--- config.mk ---
export PLATFORM = ihp-sg13g2
export DESIGN_NAME = systolic_drain_collector
export DESIGN_NICKNAME = d
export VERILOG_FILES = /design/src/rtl/systolic_drain_collector_pkg.sv /design/src/rtl/systolic_drain_collector_sync_fifo.sv /design/src/rtl/systolic_drain_collector.sv
export SDC_FILE = /design/constraint.sdc
export NUM_CORES = 1
export LEC_CHECK = 0
export ABC_AREA = 1
export BUFFER_PORTS_ARGS = -buffer_cell sg13g2_buf_2
export CAP_MARGIN = 20
export CORE_MARGIN = 22
export CORE_UTILIZATION = 56
export CTS_BUF_LIST = sg13g2_buf_4 sg13g2_buf_8
export CTS_CLUSTER_DIAMETER = 60
export DETAILED_ROUTE_END_ITERATION = 8
export PLACE_DENSITY = 0.81
export SYNTH_ARGS = -nofsm -noshare
export SYNTH_HDL_FRONTEND = slang
export SYNTH_SLANG_ARGS = --single-unit
export TNS_END_PERCENT = 100
--- constraint.sdc ---
create_clock -name clk -period 1.2 [get_ports clk]
set_input_delay 0.18 -clock clk [delete_from_list [all_inputs] [get_ports clk]]
set_output_delay 0.18 -clock clk [all_outputs]
set_load 0.05 [all_outputs]
--- src/rtl/systolic_drain_collector_pkg.sv ---
// Shared sizing defaults and packed-row helpers for the systolic array drain path.
// The same column packing is used by the array input feeder.
package systolic_drain_collector_pkg;

    localparam int DATA_SIZE  = 16;
    localparam int COLS       = 4;
    localparam int FIFO_DEPTH = 8;
    localparam int CNT_WIDTH  = 8;
    localparam int ROW_WIDTH  = COLS * DATA_SIZE;

    // Extract column `col` from a packed row (column 0 in the least significant slice).
    function automatic logic [DATA_SIZE-1:0] col_slice(input logic [ROW_WIDTH-1:0] row,
                                                       input int unsigned col);
        return row[col*DATA_SIZE +: DATA_SIZE];
    endfunction

endpackage

--- src/rtl/systolic_drain_collector_sync_fifo.sv ---
// First-word-fall-through synchronous FIFO holding aligned result rows.
// A push into a full FIFO is accepted only when a pop happens in the same cycle.
module sync_fifo #(
    parameter int WIDTH = 64,
    parameter int DEPTH = 8
) (
    input  logic                     clk,
    input  logic                     reset,
    input  logic                     push,
    input  logic                     pop,
    input  logic [WIDTH-1:0]         din,
    output logic [WIDTH-1:0]         dout,
    output logic                     full,
    output logic                     empty,
    output logic [$clog2(DEPTH):0]   count
);

    localparam int AW = $clog2(DEPTH);
    localparam int CW = AW + 1;

    logic [WIDTH-1:0] mem_r [DEPTH];
    logic [AW-1:0]    wr_ptr_r;
    logic [AW-1:0]    rd_ptr_r;
    logic [CW-1:0]    count_r;
    logic [CW-1:0]    count_nxt_s;
    logic             do_push_s;
    logic             do_pop_s;

    assign full      = (count_r == CW'(DEPTH));
    assign empty     = (count_r == {CW{1'b0}});
    assign do_pop_s  = pop & ~empty;
    assign do_push_s = push & (~full | do_pop_s);
    assign dout      = empty ? {WIDTH{1'b0}} : mem_r[rd_ptr_r];
    assign count     = count_r;

    // Next occupancy from the accepted push/pop pair.
    always_comb begin
        count_nxt_s = count_r;
        case ({do_push_s, do_pop_s})
            2'b10:   count_nxt_s = count_r + CW'(1);
            2'b01:   count_nxt_s = count_r - CW'(1);
            default: count_nxt_s = count_r;
        endcase
    end

    // Pointers, occupancy and storage; pointers wrap naturally since DEPTH is a power of two.
    always_ff @(posedge clk or negedge reset) begin
        if (!reset) begin
            wr_ptr_r <= {AW{1'b0}};
            rd_ptr_r <= {AW{1'b0}};
            count_r  <= {CW{1'b0}};
            mem_r    <= '{default: {WIDTH{1'b0}}};
        end else begin
            count_r <= count_nxt_s;
            if (do_push_s) begin
                mem_r[wr_ptr_r] <= din;
                wr_ptr_r        <= wr_ptr_r + AW'(1);
            end
            if (do_pop_s) begin
                rd_ptr_r <= rd_ptr_r + AW'(1);
            end
        end
    end

endmodule

--- src/rtl/systolic_drain_collector.sv ---
// De-skews the bottom-edge column outputs of a systolic MAC array into aligned rows,
// buffers them, and delivers them downstream with per-tile row counting and error flags.
module systolic_drain_collector
    import systolic_drain_collector_pkg::*;
#(
    parameter int data_size  = DATA_SIZE,
    parameter int cols       = COLS,
    parameter int fifo_depth = FIFO_DEPTH,
    parameter int cnt_width  = CNT_WIDTH
) (
    input  logic                          clk,
    input  logic                          reset,
    input  logic                          start,
    input  logic [cnt_width-1:0]          tile_rows,
    input  logic [cols-1:0]               col_valid,
    input  logic [cols*data_size-1:0]     col_data,
    output logic                          out_valid,
    input  logic                          out_ready,
    output logic [cols*data_size-1:0]     out_row,
    output logic [$clog2(fifo_depth):0]   fifo_count,
    output logic                          tile_done,
    output logic                          overflow,
    output logic                          skew_err
);

    localparam int ROW_W = cols * data_size;

    logic [ROW_W-1:0]     aligned_row_s;
    logic [cols-2:0]      v0_dly_r;
    logic                 row_push_s;
    logic                 skew_mis_s;
    logic                 pop_s;
    logic                 drop_s;
    logic                 fifo_full_s;
    logic                 fifo_empty_s;
    logic [cnt_width-1:0] row_cnt_r;
    logic [cnt_width-1:0] tile_rows_r;
    logic                 tile_done_r;
    logic                 overflow_r;
    logic                 skew_err_r;

    // Column 0's valid travels the longest path; its delayed copy marks a complete row.
    always_ff @(posedge clk or negedge reset) begin
        if (!reset) begin
            v0_dly_r <= {(cols-1){1'b0}};
        end else begin
            v0_dly_r[0] <= col_valid[0];
            for (int i = 1; i < cols - 1; i++) begin
                v0_dly_r[i] <= v0_dly_r[i-1];
            end
        end
    end

    for (genvar j = 0; j < cols; j++) begin : g_col
        localparam int STAGES = cols - 1 - j;
        if (STAGES == 0) begin : g_direct
            assign aligned_row_s[j*data_size +: data_size] =
                col_valid[j] ? col_data[j*data_size +: data_size] : {data_size{1'b0}};
        end else begin : g_pipe
            logic [data_size-1:0] pipe_r [STAGES];

            // Delay column j so it lines up with the last column; invalid samples enter as zero.
            always_ff @(posedge clk or negedge reset) begin
                if (!reset) begin
                    pipe_r <= '{default: {data_size{1'b0}}};
                end else begin
                    pipe_r[0] <= col_valid[j] ? col_data[j*data_size +: data_size]
                                              : {data_size{1'b0}};
                    for (int i = 1; i < STAGES; i++) begin
                        pipe_r[i] <= pipe_r[i-1];
                    end
                end
            end

            assign aligned_row_s[j*data_size +: data_size] = pipe_r[STAGES-1];
        end
    end

    assign row_push_s = v0_dly_r[cols-2];
    assign skew_mis_s = row_push_s ^ col_valid[cols-1];
    assign out_valid  = ~fifo_empty_s;
    assign pop_s      = out_valid & out_ready;
    assign drop_s     = row_push_s & fifo_full_s & ~pop_s;

    sync_fifo #(
        .WIDTH (ROW_W),
        .DEPTH (fifo_depth)
    ) u_fifo (
        .clk   (clk),
        .reset (reset),
        .push  (row_push_s),
        .pop   (pop_s),
        .din   (aligned_row_s),
        .dout  (out_row),
        .full  (fifo_full_s),
        .empty (fifo_empty_s),
        .count (fifo_count)
    );

    // Per-tile row counter; saturates at tile_rows and a start overrides a coincident pop.
    always_ff @(posedge clk or negedge reset) begin
        if (!reset) begin
            row_cnt_r   <= {cnt_width{1'b0}};
            tile_rows_r <= {cnt_width{1'b0}};
            tile_done_r <= 1'b0;
        end else if (start) begin
            row_cnt_r   <= {cnt_width{1'b0}};
            tile_rows_r <= tile_rows;
            tile_done_r <= 1'b0;
        end else if (pop_s && (row_cnt_r < tile_rows_r)) begin
            row_cnt_r   <= row_cnt_r + cnt_width'(1);
            tile_done_r <= ((row_cnt_r + cnt_width'(1)) == tile_rows_r);
        end else begin
            tile_done_r <= 1'b0;
        end
    end

    // Sticky protocol flags, cleared only by start or reset.
    always_ff @(posedge clk or negedge reset) begin
        if (!reset) begin
            overflow_r <= 1'b0;
            skew_err_r <= 1'b0;
        end else if (start) begin
            overflow_r <= 1'b0;
            skew_err_r <= 1'b0;
        end else begin
            overflow_r <= overflow_r | drop_s;
            skew_err_r <= skew_err_r | skew_mis_s;
        end
    end

    assign tile_done = tile_done_r;
    assign overflow  = overflow_r;
    assign skew_err  = skew_err_r;

endmodule
## Yosys cells after proc, flatten, opt, wreduce, memory -nomap -nowiden

Index checks and enable logic that the tools add are counted.

| cells by class | value |
|---|---|
| add/subtract/negate cells | 5 |
| order comparisons | 4 |
| equality and inequality tests | 4 |
| multiplexer cells | 18 |
| bitwise operators | 14 |
| reductions and logical operators | 5 |

Operators with widths:

| kind | count |
|---|---|
| $bwmux W512 | 1 |
| $mux W64 | 4 |
| $bmux W64 S3 | 1 |
| $demux W64 S3 | 1 |
| $mux W16 | 4 |
| $mux W8 | 2 |
| $add A8 B1 Y8 const B | 1 |
| $eq A8 B8 Y1 | 1 |
| $ge A4 B4 Y1 const B | 2 |
| $lt A8 B8 Y1 | 1 |
| $not A3 Y4 | 2 |
| $pmux W4 S2 | 1 |
| $add A3 B1 Y3 const B | 2 |
| $and A1 B1 Y1 | 5 |
| $add A4 B1 Y4 const B | 1 |
| $eq A4 B4 Y1 const B | 1 |
| $logic_not A4 Y1 | 1 |
| $lt A4 B1 Y1 const B | 1 |
| $mux W1 | 4 |
| $reduce_bool A2 Y1 | 2 |
| $sub A4 B1 Y4 const B | 1 |
| $not A1 Y1 | 3 |
| $or A1 B1 Y1 | 3 |
| $eq A2 B1 Y1 const B | 1 |
| other kinds (3) | 4 |

| storage, ports and cells | value |
|---|---|
| register bits after elaboration | 640 |
| bits of input ports | 80 |
| output and inout port bits | 72 |
| word-level logic and storage cells | 73 |

## Logic depth before layout (Yosys ltp)

Gate-level depths: netlist (run 1).

| logic depth | value |
|---|---|
| depth in word-level cells | 8 |
| mapped depth | 15 |
| mapped depth without buffers | 14 |

## Hierarchy

Synthesis (run 1) repeated with hierarchy kept, for this count alone.

| second synthesis, totals | value |
|---|---|
| cells, all modules | 2589 |
| area total of the unflattened synthesis | 53482.9 um^2 |

By module, submodules not included:

| module | instances | cells each | area each (um^2) | sequential area each (um^2) |
|---|---|---|---|---|
| sync_fifo | 1 | 2199 | 45706.5 | 25572.2 |
| systolic_drain_collector | 1 | 390 | 7776.4 | 5780.7 |

## Least setup slack after synthesis (run 1)

OpenSTA, ideal clock, no wires.

| path | value |
|---|---|
| path type | reg2out |
| from | register u_fifo.count_r[2] (netlist: u_fifo.count[2]) |
| to | output out_row[11] |
| arrival time | 1319 ps |
| required time | 1020 ps |
| setup slack | -299 ps |
| stages on the path, launching flop included | 7 |
| buffers on the path | 3 |
| path through | dfrbpq_1 -> buf_4 -> nor3_2 -> nand2_1 -> buf_1 -> buf_1 -> and3_1 |

| on the way | value |
|---|---|
| cells in the longest elaborated chain, start to end | 2 |

RTL lines:

| item | line | RTL |
|---|---|---|
| start: declaration | systolic_drain_collector_sync_fifo.sv:24 | `logic [CW-1:0] count_r;` |
| start signal: assignment | systolic_drain_collector_sync_fifo.sv:51 | `count_r <= {CW{1'b0}};` |
| start signal: assignment | systolic_drain_collector_sync_fifo.sv:54 | `count_r <= count_nxt_s;` |
| $logic_not A4 Y1 | systolic_drain_collector_sync_fifo.sv:30 | `assign empty = (count_r == {CW{1'b0}});` |
| $mux W64 | systolic_drain_collector_sync_fifo.sv:33 | `assign dout = empty ? {WIDTH{1'b0}} : mem_r[rd_ptr_r];` |
| end: declaration | systolic_drain_collector.sv:19 | `output logic [cols*data_size-1:0] out_row,` |

No other way between the ends.

## Worst setup path in the final report (run 1)

| path | value |
|---|---|
| from | register u_fifo.rd_ptr_r[0] |
| to | output out_row[36] |

| on the way | value |
|---|---|
| cells in the longest elaborated chain, start to end | 5 |

RTL lines:

| item | line | RTL |
|---|---|---|
| start: declaration | systolic_drain_collector_sync_fifo.sv:23 | `logic [AW-1:0] rd_ptr_r;` |
| start signal: assignment | systolic_drain_collector_sync_fifo.sv:50 | `rd_ptr_r <= {AW{1'b0}};` |
| start signal: assignment | systolic_drain_collector_sync_fifo.sv:60 | `rd_ptr_r <= rd_ptr_r + AW'(1);` |
| $not A3 Y4 (not written as such) | systolic_drain_collector_sync_fifo.sv:33 |  |
| $bmux W64 S3 | systolic_drain_collector_sync_fifo.sv:33 |  |
| $mux W64 (not written as such) (2 in series) | systolic_drain_collector_sync_fifo.sv:33 |  |
| $mux W64 | systolic_drain_collector_sync_fifo.sv:33 |  |

No other way between the ends. The select of a mux whose other input is x is not followed.

==> results of run 1 <==
routing by layer:
| layer | track usage, % | share of wire [%] | vias to the layer above |
|---|---|---|---|
| Metal5 | 0 | 0.15 | - |
| Metal4 | 0.6270 | 10 | 43 |
| Metal3 | 18.56 | 38 | 2005 |
| Metal2 | 33.27 | 51 | 13330 |
| Metal1 | - | - | 12140 |
layout make-up:
cell class | instances | share of cell area, %
Clock buffer | 119 | 3.829
Clock inverter | 18 | 0.1930
Inverter | 132 | 1.002
Multi-Input combinational cell | 1984 | 25.80
Sequential cell | 640 | 42.79
Timing Repair Buffer | 912 | 26.39
power groups by stage:
stage	Clock (mW)	Combinational, mW	Sequential, mW
floorplan	0	18.8	41.8
global placement	0	27.6	42.4
detailed placement	0	28.6	42.7
CTS	13.0	36.1	42.5
global route	14.1	43.4	43.6
finish	13.4	41.4	43.2
final timing paths:
kind | from | to | slack (ns) | cells after the start
min in group asynchronous | reset | tile_rows_r[2] | 0.22 | 2
hold reg to reg | g_col[1].g_pipe.pipe_r[21] | aligned_row_s[21] | 0.18 | 0
setup / recovery | u_fifo.rd_ptr_r[0] | out_row[36] | -0.59 | 9
setup reg to reg | u_fifo.count[2] | u_fifo.mem_r[230] | -0.37 | 12
hold / removal | col_valid[0] | v0_dly_r[0] | 0.06 | 2
max in group asynchronous | reset | u_fifo.mem_r[135] | 0.54 | 4
flip-flops by register name (all words and copies together), names as in the netlist, 3 cells and up:
register	flops
u_fifo.mem_r	512
g_col.g_pipe.pipe_r	64
aligned_row_s	32
row_cnt_r	8
tile_rows_r	8
u_fifo.count	4
u_fifo.rd_ptr_r	3
u_fifo.wr_ptr_r	3
v0_dly_r	3
what timing repair did:
action / in CTS / in global routing
setup buffers: 65 / 62
endpoints found under the hold margin: 56 / 0
pin swaps: 50 / 49
setup endpoints to repair: 480 / 591
hold buffers: 72 / 0
gates resized for setup: 469 / 342
kinds of logic after synthesis:
group / Yosys count / share of synthesized area (%)
buffers and inverters: 383 / 8.835
AOI/OAI and AO/OA: 665 / 11.56
DFF: 640 / 58.29
xor gates and xnor gates: 17 / 0.4588
and+or+nand+nor: 1302 / 20.86
cells in the final DEF (no fill, tap or decap):
cell type | Yosys | layout
nand2_1 | 562 | 248
dfrbpq_2 | 0 | 7
dlygate4sd3_1 | 0 | 72
buf_4 | 15 | 35
buf_16 | 14 | 199
inv_4 | 0 | 9
nor2b_2 | 1 | 1
nor2_1 | 19 | 18
inv_1 | 132 | 135
and3_2 | 0 | 54
nand2b_1 | 260 | 260
nand4_1 | 5 | 5
nand2_2 | 108 | 422
nor3_1 | 4 | 4
o21ai_1 | 521 | 521
and3_1 | 64 | 10
nand3_1 | 272 | 272
a22oi_1 | 95 | 95
buf_8 | 95 | 359
a21oi_2 | 3 | 18
inv_2 | 0 | 6
nor3_2 | 2 | 2
a21oi_1 | 46 | 31
dfrbpq_1 | 640 | 633
xnor2_1 | 16 | 16
nor2_2 | 3 | 4
xor2_1 | 1 | 1
buf_2 | 10 | 177
nor2b_1 | 2 | 2
buf_1 | 117 | 189
==> out/qor_table.md, run 1 <==
| Result | This run | Unit |
|:---|:---|:---|
| Status | finished with violations | - |
| Failing checks | max-fanout violations, negative setup slack | - |
| Storage element area | 31370 | sq um |
| Worst EP required | 1.02 | ns |
| Worst Setup End Kind | output pin | - |
| Area of the multi-input gates | 18910 | sq um |
| DP HPWL | 81760 | um |
| Maximum fanout count along the critical path | 7 | - |
| Effective utilization at floorplan | 56.75 | % |
| Total power per unit cell area | 1337 | nW/um^2 |
| TritonCTS clock tree | built | - |
| Number of H-tree levels | 4 | - |
| CP bufs+invs | 5 | - |
| Most instantiated library cell after synthesis | dfrbpq_1 | - |
| Peak per-stage delay on the critical path | 0.22 | ns |
| Pin count of the biggest net entering global routing | 17 | - |
| Critical path arrival | 1.61 | ns |
| Register share of total power | 44.1 | % |
| Antenna Nets Post-Route | 0 | - |
| Finished Core Util | 77.34 | % |
| Wire length on Metal2 | 74730 | um |
| Antenna diode count | 0 | - |
| Final period demand of the worst path | 1.794 | ns |
| Layout filler cell count | 3021 | - |
| Final count of hold timing violations | 0 | - |
| Root buffer cell | buf_8 | - |
| Length of routed Metal4 wiring | 14620 | um |
| Synthesis warning total | 1 | - |
| Total wire length | 145300 | um |
| Headroom to the max-slew limit | 84.03 | % |
| Post-synthesis instance area | 53790 | sq um |
| Number of slew-limit violations in the final report | 0 | - |
| Crit share post-route | 149.5 | % |
| Unrepaired setup endpoints after global routing | true | - |
| Fraction of layout cells with a size suffix above 1 | 33.98 | % |
| Floorplan core area | 94790 | sq um |
| TritonCTS Sinks | 640 | - |
| Nets@finish | 3855 | - |
| Library cell with the largest summed area after synthesis | dfrbpq_1 | - |
| Worst hold-check slack | 0.05686 | ns |
| Class of the tightest hold or removal check | input pin to register | - |
| Die Span X | 353.9 | um |
| I/O pin total | 152 | - |
| Ys flop type | dfrbpq_1 | - |
| Leakage power summed over all cells | 2240 | nW |
| Element type at the critical path start | register | - |
| Synth-to-layout area growth | 36.28 | % |
| Cells after synthesis | 3007 | - |
| Metal3 routed wirelength | 55760 | um |
| Setup-failing EPs final | 590 | - |
| Via count | 27.52k | - |
| Top-area cell type share of the netlist area | 58.29 | % |
| Buffer levels on the longest clock path | 3 | - |
| Portion of the post-synthesis area used by sequential elements | 58.29 | % |
| Leading post-synthesis cells by cell area | dfrbpq_1 58%, o21ai_1 8.8%, nand2_1 7.6% | - |
| Worst setup slack after placement | -0.3166 | ns |
| Tot GR Track Use | 12.72 | % |
| Critical setup path kind | register to output pin | - |
| Syn avg cell area | 17.89 | sq um |
| Aggregate global routing overflow | 0 | - |
| Part of the power in combinational logic | 42.2 | % |
| Number of detailed-routing iterations run before antenna repair | 5 | - |
| Full die area | 125300 | sq um |
| Worst voltage drop across the vdd grid | 82.06 | mV |
| Overall Power | 98.01 | mW |
| Number of buffers inserted during clock tree synthesis | 105 | - |
| Maximum frequency from static timing analysis | 557.3 | MHz |
| Switching power | 29.91 | mW |
| Total negative setup slack | -136.01 | ns |
| Slowest CP cell | dfrbpq_2 | - |
| Internal Dissipation | 68.10 | mW |
| Clock transition at the register clock pins on the worst setup and hold paths after CTS | 0.04 | ns |
| Post-synthesis net count | 3087 | - |
| RePlAce Congestion | 0.5109 | - |
| Post-route setup slack | -0.5943 | ns |
| Design Area, Final | 73310 | sq um |
| Routed length per instance | 38.19 | um |
| Starting DRT DRC Count | 2815 | - |
| Delay-heaviest family, CP | buffers and inverters | - |
| Initial antenna violation count | 0 | - |
| Global-route wire length before repair | 191400 | um |
| Number of maximum-capacitance constraint violations | 0 | - |
| Critical path, cell by cell | buf_1, nor2_2, buf_8, buf_16, buf_16, a22oi_1, nand3_1, and3_2, buf_8 | - |
| Tap cell count | 0 | - |
| DIE HEIGHT | 353.9 | um |
| Vias in the first global route | 25.26k | - |
| Port bufs | 151 | - |
| Number of placed cells counting well taps | 3491 | - |
| Relative contribution of the clock network to total power | 13.7 | % |
| Drt via density | 7.233 | - |
| Placed cell area | 60080 | sq um |
| Synthesized flop and latch total | 640 | - |
| DRC violation count after routing | 0 | - |
| Synth cell types | 25 | - |
| Pins over their fanout limit | 1 | - |
| Worst-skew pair later-pin latency | 0.39 | ns |
| Std cell rows | 81 | - |
| Post-route non-filler standard cell count | 3805 | - |
| Worst clock skew on the final layout | 0.01788 | ns |
| Switching power as a share of total power | 30.52 | % |
| Worst slew pin tran | 0.4003 | ns |
| Most common library cells after synthesis | 640 x dfrbpq_1, 562 x nand2_1, 521 x o21ai_1, 272 x nand3_1, 260 x nand2b_1 | - |
Note: power is estimated with default switching activity, not from simulation.
==> inputs of run 2 (changes only) <==
PLACE_DENSITY = default   (was 0.81)
PLACE_DENSITY_LB_ADDON = 0.3   (was default)
==> out/qor_table.md, run 2 (synthesis results as in run 1) <==
| Result | This run | Unit | Delta |
|:---|:---|:---|:---|
| Worst EP required | 1.02 | ns | about the same |
| Most frequent cell on the critical path | buf_8 | - |  |
| Full die area | 125300 | sq um | unchanged |
| Antenna Nets Post-Route | 0 | - | unchanged |
| Synth-to-layout area growth | 37.59 | % |  |
| Initial antenna violation count | 0 | - | unchanged |
| RePlAce Congestion | 0.5170 | - | +1.2% |
| Final period demand of the worst path | 1.720 | ns | -0.07425 ns |
| Pin count of the biggest net entering global routing | 17 | - | unchanged |
| Total power per unit cell area | 1311 | nW/um^2 | -2.0% |
| Maximum frequency from static timing analysis | 581.4 | MHz | +4.3% |
| Worst hold-check slack | 0.08697 | ns | +0.03011 ns |
| Number of detailed-routing iterations run before antenna repair | 5 | - | unchanged |
| Element type at the critical path start | register | - |  |
| Final count of hold timing violations | 0 | - | unchanged |
| Post-route setup slack | -0.5200 | ns | +0.07425 ns |
| Leakage power summed over all cells | 2197 | nW | -1.9% |
| Slowest CP cell | dfrbpq_2 | - |  |
| Port bufs | 151 | - | unchanged |
| Fraction of layout cells with a size suffix above 1 | 36.83 | % | +2.8 points |
| DIE HEIGHT | 353.9 | um | unchanged |
| DP HPWL | 79890 | um | -2.3% |
| Std cell rows | 81 | - | unchanged |
| Setup-failing EPs final | 583 | - | -1.2% |
| Critical path, cell by cell | nor2_2, buf_8, buf_8, buf_16, a22oi_1, nand3_1, and3_2, buf_8 | - |  |
| Nets@finish | 3837 | - | -0.47% |
| Vias in the first global route | 24.50k | - | -3.0% |
| I/O pin total | 152 | - | unchanged |
| Maximum fanout count along the critical path | 8 | - | +1 |
| Antenna diode count | 0 | - | unchanged |
| Crit share post-route | 143.3 | % | -6.2 points |
| Buffer levels on the longest clock path | 3 | - | unchanged |
| Worst-skew pair later-pin latency | 0.41 | ns | +0.02 ns |
| Worst voltage drop across the vdd grid | 33.61 | mV | -59% |
| Root buffer cell | buf_8 | - |  |
| DRC violation count after routing | 0 | - | unchanged |
| Most frequent standard cell in the layout excluding fill and tap cells | dfrbpq_1 | - |  |
| Worst Setup End Kind | output pin | - |  |
| Placed cell area | 59710 | sq um | -0.61% |
| Total wire length | 135400 | um | -6.8% |
| Class of the tightest hold or removal check | input pin to register | - |  |
| Pins over their fanout limit | 1 | - | unchanged |
| Effective utilization at floorplan | 56.75 | % | unchanged |
| Floorplan core area | 94790 | sq um | unchanged |
| Highest-count cells in the layout ignoring fill and taps | 631 x dfrbpq_1, 521 x o21ai_1, 514 x nand2_2 | - |  |
| Worst clock skew on the final layout | 0.02995 | ns | +0.01207 ns |
| Global-route wire length before repair | 175700 | um | -8.2% |
| Number of H-tree levels | 4 | - | unchanged |
| Design Area, Final | 74010 | sq um | +0.96% |
| Die Span X | 353.9 | um | unchanged |
| Drt via density | 6.996 | - | -3.3% |
| Routed length per instance | 35.78 | um | -6.3% |
| Status | finished with violations | - |  |
| Failing checks | max-fanout violations, negative setup slack | - |  |
| Worst slew pin tran | 0.3397 | ns | -0.06064 ns |
| TritonCTS Sinks | 640 | - | unchanged |
| Tap cell count | 0 | - | unchanged |
| Aggregate global routing overflow | 0 | - | unchanged |
| Unrepaired setup endpoints after global routing | true | - |  |
| Critical path arrival | 1.54 | ns | -0.07 ns |
| TritonCTS clock tree | built | - |  |
| Critical setup path kind | register to output pin | - |  |
| Number of buffers inserted during clock tree synthesis | 102 | - | -2.9% |
| Headroom to the max-slew limit | 86.45 | % | +2.4 points |
| Via count | 26.48k | - | -3.8% |
| Starting DRT DRC Count | 2175 | - | -23% |
| Number of maximum-capacitance constraint violations | 0 | - | unchanged |
| Number of slew-limit violations in the final report | 0 | - | unchanged |
| Peak per-stage delay on the critical path | 0.25 | ns | +0.03 ns |
| Clock transition at the register clock pins on the worst setup and hold paths after CTS | 0.03 | ns | about the same |
| Tot GR Track Use | 11.62 | % | -1.1 points |
| Flip-flop count of the largest register after layout | 512 | - | unchanged |
| Largest register by flop count | u_fifo.mem_r | - |  |
## run 2: cell types whose count changed in the layout (fill, tap and decap cells not counted), sizes merged
cell / delta
buf: -7
dlygate4sd3: -10
inv: -3
## run 2: timing repair
item	in CTS	in global routing
pin swaps	83	77
endpoints found under the hold margin	57	0
setup buffers	61	78
endpoints found under the setup margin	583	592
gates cloned	0	0
hold buffers	62	0
resized for setup	511	509
## run 2: worst paths after layout
path                                       startpoint                          to  slack [ns]  cells past startpoint
setup reg to reg                      u_fifo.count[1]           u_fifo.mem_r[280]       -0.37                     14
setup / recovery                   u_fifo.rd_ptr_r[0]                 out_row[25]       -0.52                      8
min in group asynchronous                       reset                row_cnt_r[2]        0.28                      2
hold reg to reg            g_col[0].g_pipe.pipe_r[25]            aligned_row_s[9]        0.17                      0
hold / removal                                  start                row_cnt_r[1]        0.09                      5
max in group asynchronous                       reset  g_col[1].g_pipe.pipe_r[29]        0.41                      5
## run 2: power breakdown
| group | switching, mW | internal (mW) | total [mW] |
|---|---|---|---|
| clock | 5.82 | 7.22 | 13.0 |
| combinational | 19.4 | 21.5 | 40.9 |
| sequential | 3.69 | 39.4 | 43.1 |
## run 2: routing by layer
layer	GRT usage, %	wire length, um
Metal2	29.30	71120
Metal5	0	127
Metal4	0.3018	10100
Metal3	18.02	54070
## run 2: critical path, delay by kind of cell (launching register included)
| family | cells | cell delay, ns |
|---|---|---|
| and+or+nand+nor | 3 | 0.40 |
| AOI/OAI and AO/OA | 1 | 0.12 |
| DFF | 1 | 0.25 |
| buffers and inverters | 4 | 0.39 |
## run 2: area by class of cell
cell class	instances	area, sq um
Clock buffer	117	2760
Fill cell	3028	20780
Multi-Input combinational cell	1984	19240
Timing Repair Buffer	897	19780
Sequential cell	640	31370
Clock inverter	15	105.2
Inverter	132	754.8
## run 2: per-stage QoR
| step | setup TNS (ns) | worst slack (ns) | util, % | std cells | power (mW) |
|---|---|---|---|---|---|
| 5_1_grt | -201.60 | -0.6109 | 78.08 | 3785 | 100.2 |
| 3_5_place_dp | -76.76 | -0.3250 | 62.99 | 3478 | 70.84 |
| 2_1_floorplan | -20.78 | -0.09412 | - | 3007 | 60.60 |
| 3_3_place_gp | -55.07 | -0.2373 | 62.97 | 3475 | 69.86 |
| 6_report | -150.37 | -0.5200 | 78.08 | 3785 | 97.01 |
| 4_1_cts | -125.59 | -0.4513 | 72.73 | 3730 | 90.57 |
==> inputs of run 3 (changes only) <==
CELL_PAD_IN_SITES_DETAIL_PLACEMENT = 2   (was default)
CELL_PAD_IN_SITES_GLOBAL_PLACEMENT = 2   (was default)
CORE_UTILIZATION = 39   (was 56)
==> out/qor_table.md, run 3 (synthesis results as in run 1) <==
| Result | This run | Unit | Delta |
|:---|:---|:---|:---|
| Status | finished with violations | - |  |
| Failing checks | max-fanout violations, negative setup slack | - |  |
| Number of maximum-capacitance constraint violations | 0 | - | unchanged |
| Port bufs | 151 | - | unchanged |
| Effective utilization at floorplan | 39.14 | % | -18 points |
| Element type at the critical path start | register | - |  |
| Clock transition at the register clock pins on the worst setup and hold paths after CTS | 0.04 | ns | about the same |
| Most frequent standard cell in the layout excluding fill and tap cells | dfrbpq_1 | - |  |
| Drt via density | 6.969 | - | -0.39% |
| Pins over their fanout limit | 1 | - | unchanged |
| Final period demand of the worst path | 1.750 | ns | +0.03032 ns |
| Routed length per instance | 45.07 | um | +26% |
| Antenna Nets Post-Route | 0 | - | unchanged |
| Leakage power summed over all cells | 4583 | nW | +110% |
| Global-route wire length before repair | 224000 | um | +27% |
| Starting DRT DRC Count | 2002 | - | -8.0% |
| TritonCTS Sinks | 640 | - | unchanged |
| Worst voltage drop across the vdd grid | 39.27 | mV | +17% |
| Critical setup path kind | register to output pin | - |  |
| Std cell rows | 98 | - | +21% |
| Die Span X | 415.4 | um | +17% |
| DRC violation count after routing | 0 | - | unchanged |
| Number of buffers inserted during clock tree synthesis | 113 | - | +11% |
| Initial antenna violation count | 0 | - | unchanged |
| Vias in the first global route | 27.28k | - | +11% |
| Critical path arrival | 1.57 | ns | +0.03 ns |
| Unrepaired setup endpoints after global routing | true | - |  |
| Post-route setup slack | -0.5503 | ns | -0.03032 ns |
| Synth-to-layout area growth | 41.83 | % |  |
| Largest register by flop count | u_fifo.mem_r | - |  |
| Total power per unit cell area | 1335 | nW/um^2 | +1.8% |
| Storage element area | 31370 | sq um | unchanged |
| Total wire length | 174100 | um | +29% |
| Area of the multi-input gates | 19210 | sq um | -0.19% |
| RePlAce Congestion | 0.4789 | - | -7.4% |
| Root buffer cell | buf_8 | - |  |
| Layout filler cell count | 7540 | - | +150% |
| DIE HEIGHT | 415.4 | um | +17% |
| Number of detailed-routing iterations run before antenna repair | 5 | - | unchanged |
| Full die area | 172500 | sq um | +38% |
| Class of the tightest hold or removal check | input pin to register | - |  |
| Number of slew-limit violations in the final report | 0 | - | unchanged |
| I/O pin total | 152 | - | unchanged |
| Flip-flop count of the largest register after layout | 512 | - | unchanged |
| Setup slack of the most critical reg-to-reg path | -0.42 | ns | -0.05 ns |
| Worst Setup End Kind | output pin | - |  |
| Highest-count cells in the layout ignoring fill and taps | 631 x dfrbpq_1, 521 x o21ai_1, 512 x nand2_2 | - |  |
| Number of H-tree levels | 4 | - | unchanged |
| Design Area, Final | 76290 | sq um | +3.1% |
| Source of the worst register-to-register timing path | u_fifo.count[1] | - |  |
| Floorplan core area | 137400 | sq um | +45% |
| TritonCTS clock tree | built | - |  |
| Via count | 26.91k | - | +1.6% |
| Placed cell area | 60670 | sq um | +1.6% |
| Headroom to the max-slew limit | 87.98 | % | +1.5 points |
| Worst clock skew on the final layout | 0.01904 | ns | -0.01091 ns |
| Tot GR Track Use | 11.17 | % | -0.45 points |
| Start point of the worst hold path | col_valid[1] | - |  |
| Overall Power | 101.8 | mW | +5.0% |
| Fraction of layout cells with a size suffix above 1 | 37.18 | % | +0.35 points |
| Tap cell count | 0 | - | unchanged |
| Maximum frequency from static timing analysis | 571.3 | MHz | -1.7% |
| Worst-skew pair later-pin latency | 0.41 | ns | about the same |
| Pin count of the biggest net entering global routing | 17 | - | unchanged |
| DP HPWL | 96560 | um | +21% |
| Maximum fanout count along the critical path | 8 | - | unchanged |
| Antenna diode count | 0 | - | unchanged |
| Crit share post-route | 145.9 | % | +2.5 points |
| First element of the critical path | u_fifo.rd_ptr_r[1] | - |  |
| Aggregate global routing overflow | 0 | - | unchanged |
| Nets@finish | 3898 | - | +1.6% |
| Worst EP required | 1.02 | ns | about the same |
| Setup-failing EPs final | 591 | - | +1.4% |
| Buffer levels on the longest clock path | 3 | - | unchanged |
| Final count of hold timing violations | 0 | - | unchanged |
| Worst slew pin tran | 0.3013 | ns | -0.03839 ns |
## run 3: cell count changes in the layout (fill, tap and decap cells not counted), sizes merged
cell	previous run	this run
buf	952	1002
inv	147	170
dlygate4sd3	62	66
## run 3: metrics by stage
step                      hold WS, ns  TNS, ns  util, %  instances  worst slack (ns)
after floorplan                0.1836   -20.78        -       3007          -0.09412
after global placement         0.1839   -48.38    44.13       3489           -0.1931
after detailed placement       0.1853   -64.53    44.14       3491           -0.3065
after CTS                    0.001644   -93.30    53.37       3812           -0.5207
after global routing          0.03488  -260.39    55.50       3862           -0.6966
final                         0.09178  -190.04    55.50       3862           -0.5503
## run 3: critical path, cell delays in order, from the launching register on
cell and delay (ns):
dfrbpq_2 0.22, inv_4 0.05, nor2_2 0.12, buf_8 0.12, buf_8 0.11, buf_16 0.09
a22oi_1 0.07, nand3_1 0.09, and3_2 0.19, buf_8 0.10
## run 3: cell type report
cell class	count	area share (%)
multi-input combinational	1984	25.17
timing repair buffer	947	28.60
inverter	132	0.9656
clock buffer	121	3.741
sequential	640	41.12
clock inverter	38	0.3972
## run 3: routing by layer
layer / global-route usage [%] / wire length (um)
Metal2: 30.66 / 103700
Metal3: 15.42 / 63540
Metal5: 0 / 43
Metal4: 0.1803 / 6765
## run 3: worst paths after layout
| path | end | depth (start not counted) |
|---|---|---|
| max in group asynchronous | u_fifo.mem_r[318] | 6 |
| min in group asynchronous | aligned_row_s[10] | 3 |
| setup / recovery | out_row[56] | 9 |
| hold / removal | g_col[1].g_pipe.pipe_r[21] | 4 |
| hold reg to reg | g_col[0].g_pipe.pipe_r[30] | 0 |
| setup reg to reg | u_fifo.mem_r[12] | 12 |
## run 3: where the power goes
| group | switching, mW | internal, mW |
|---|---|---|
| sequential | 4.10 | 39.4 |
| clock | 6.59 | 7.61 |
| combinational | 21.5 | 22.7 |
## run 3: timing repair
action | CTS | global route
endpoints found under the hold margin | 57 | 0
endpoints found under the setup margin | 541 | 593
resized for setup | 702 | 292
gates cloned | 0 | 0
pin swaps | 57 | 58
hold buffers | 66 | 0
setup buffers | 99 | 69
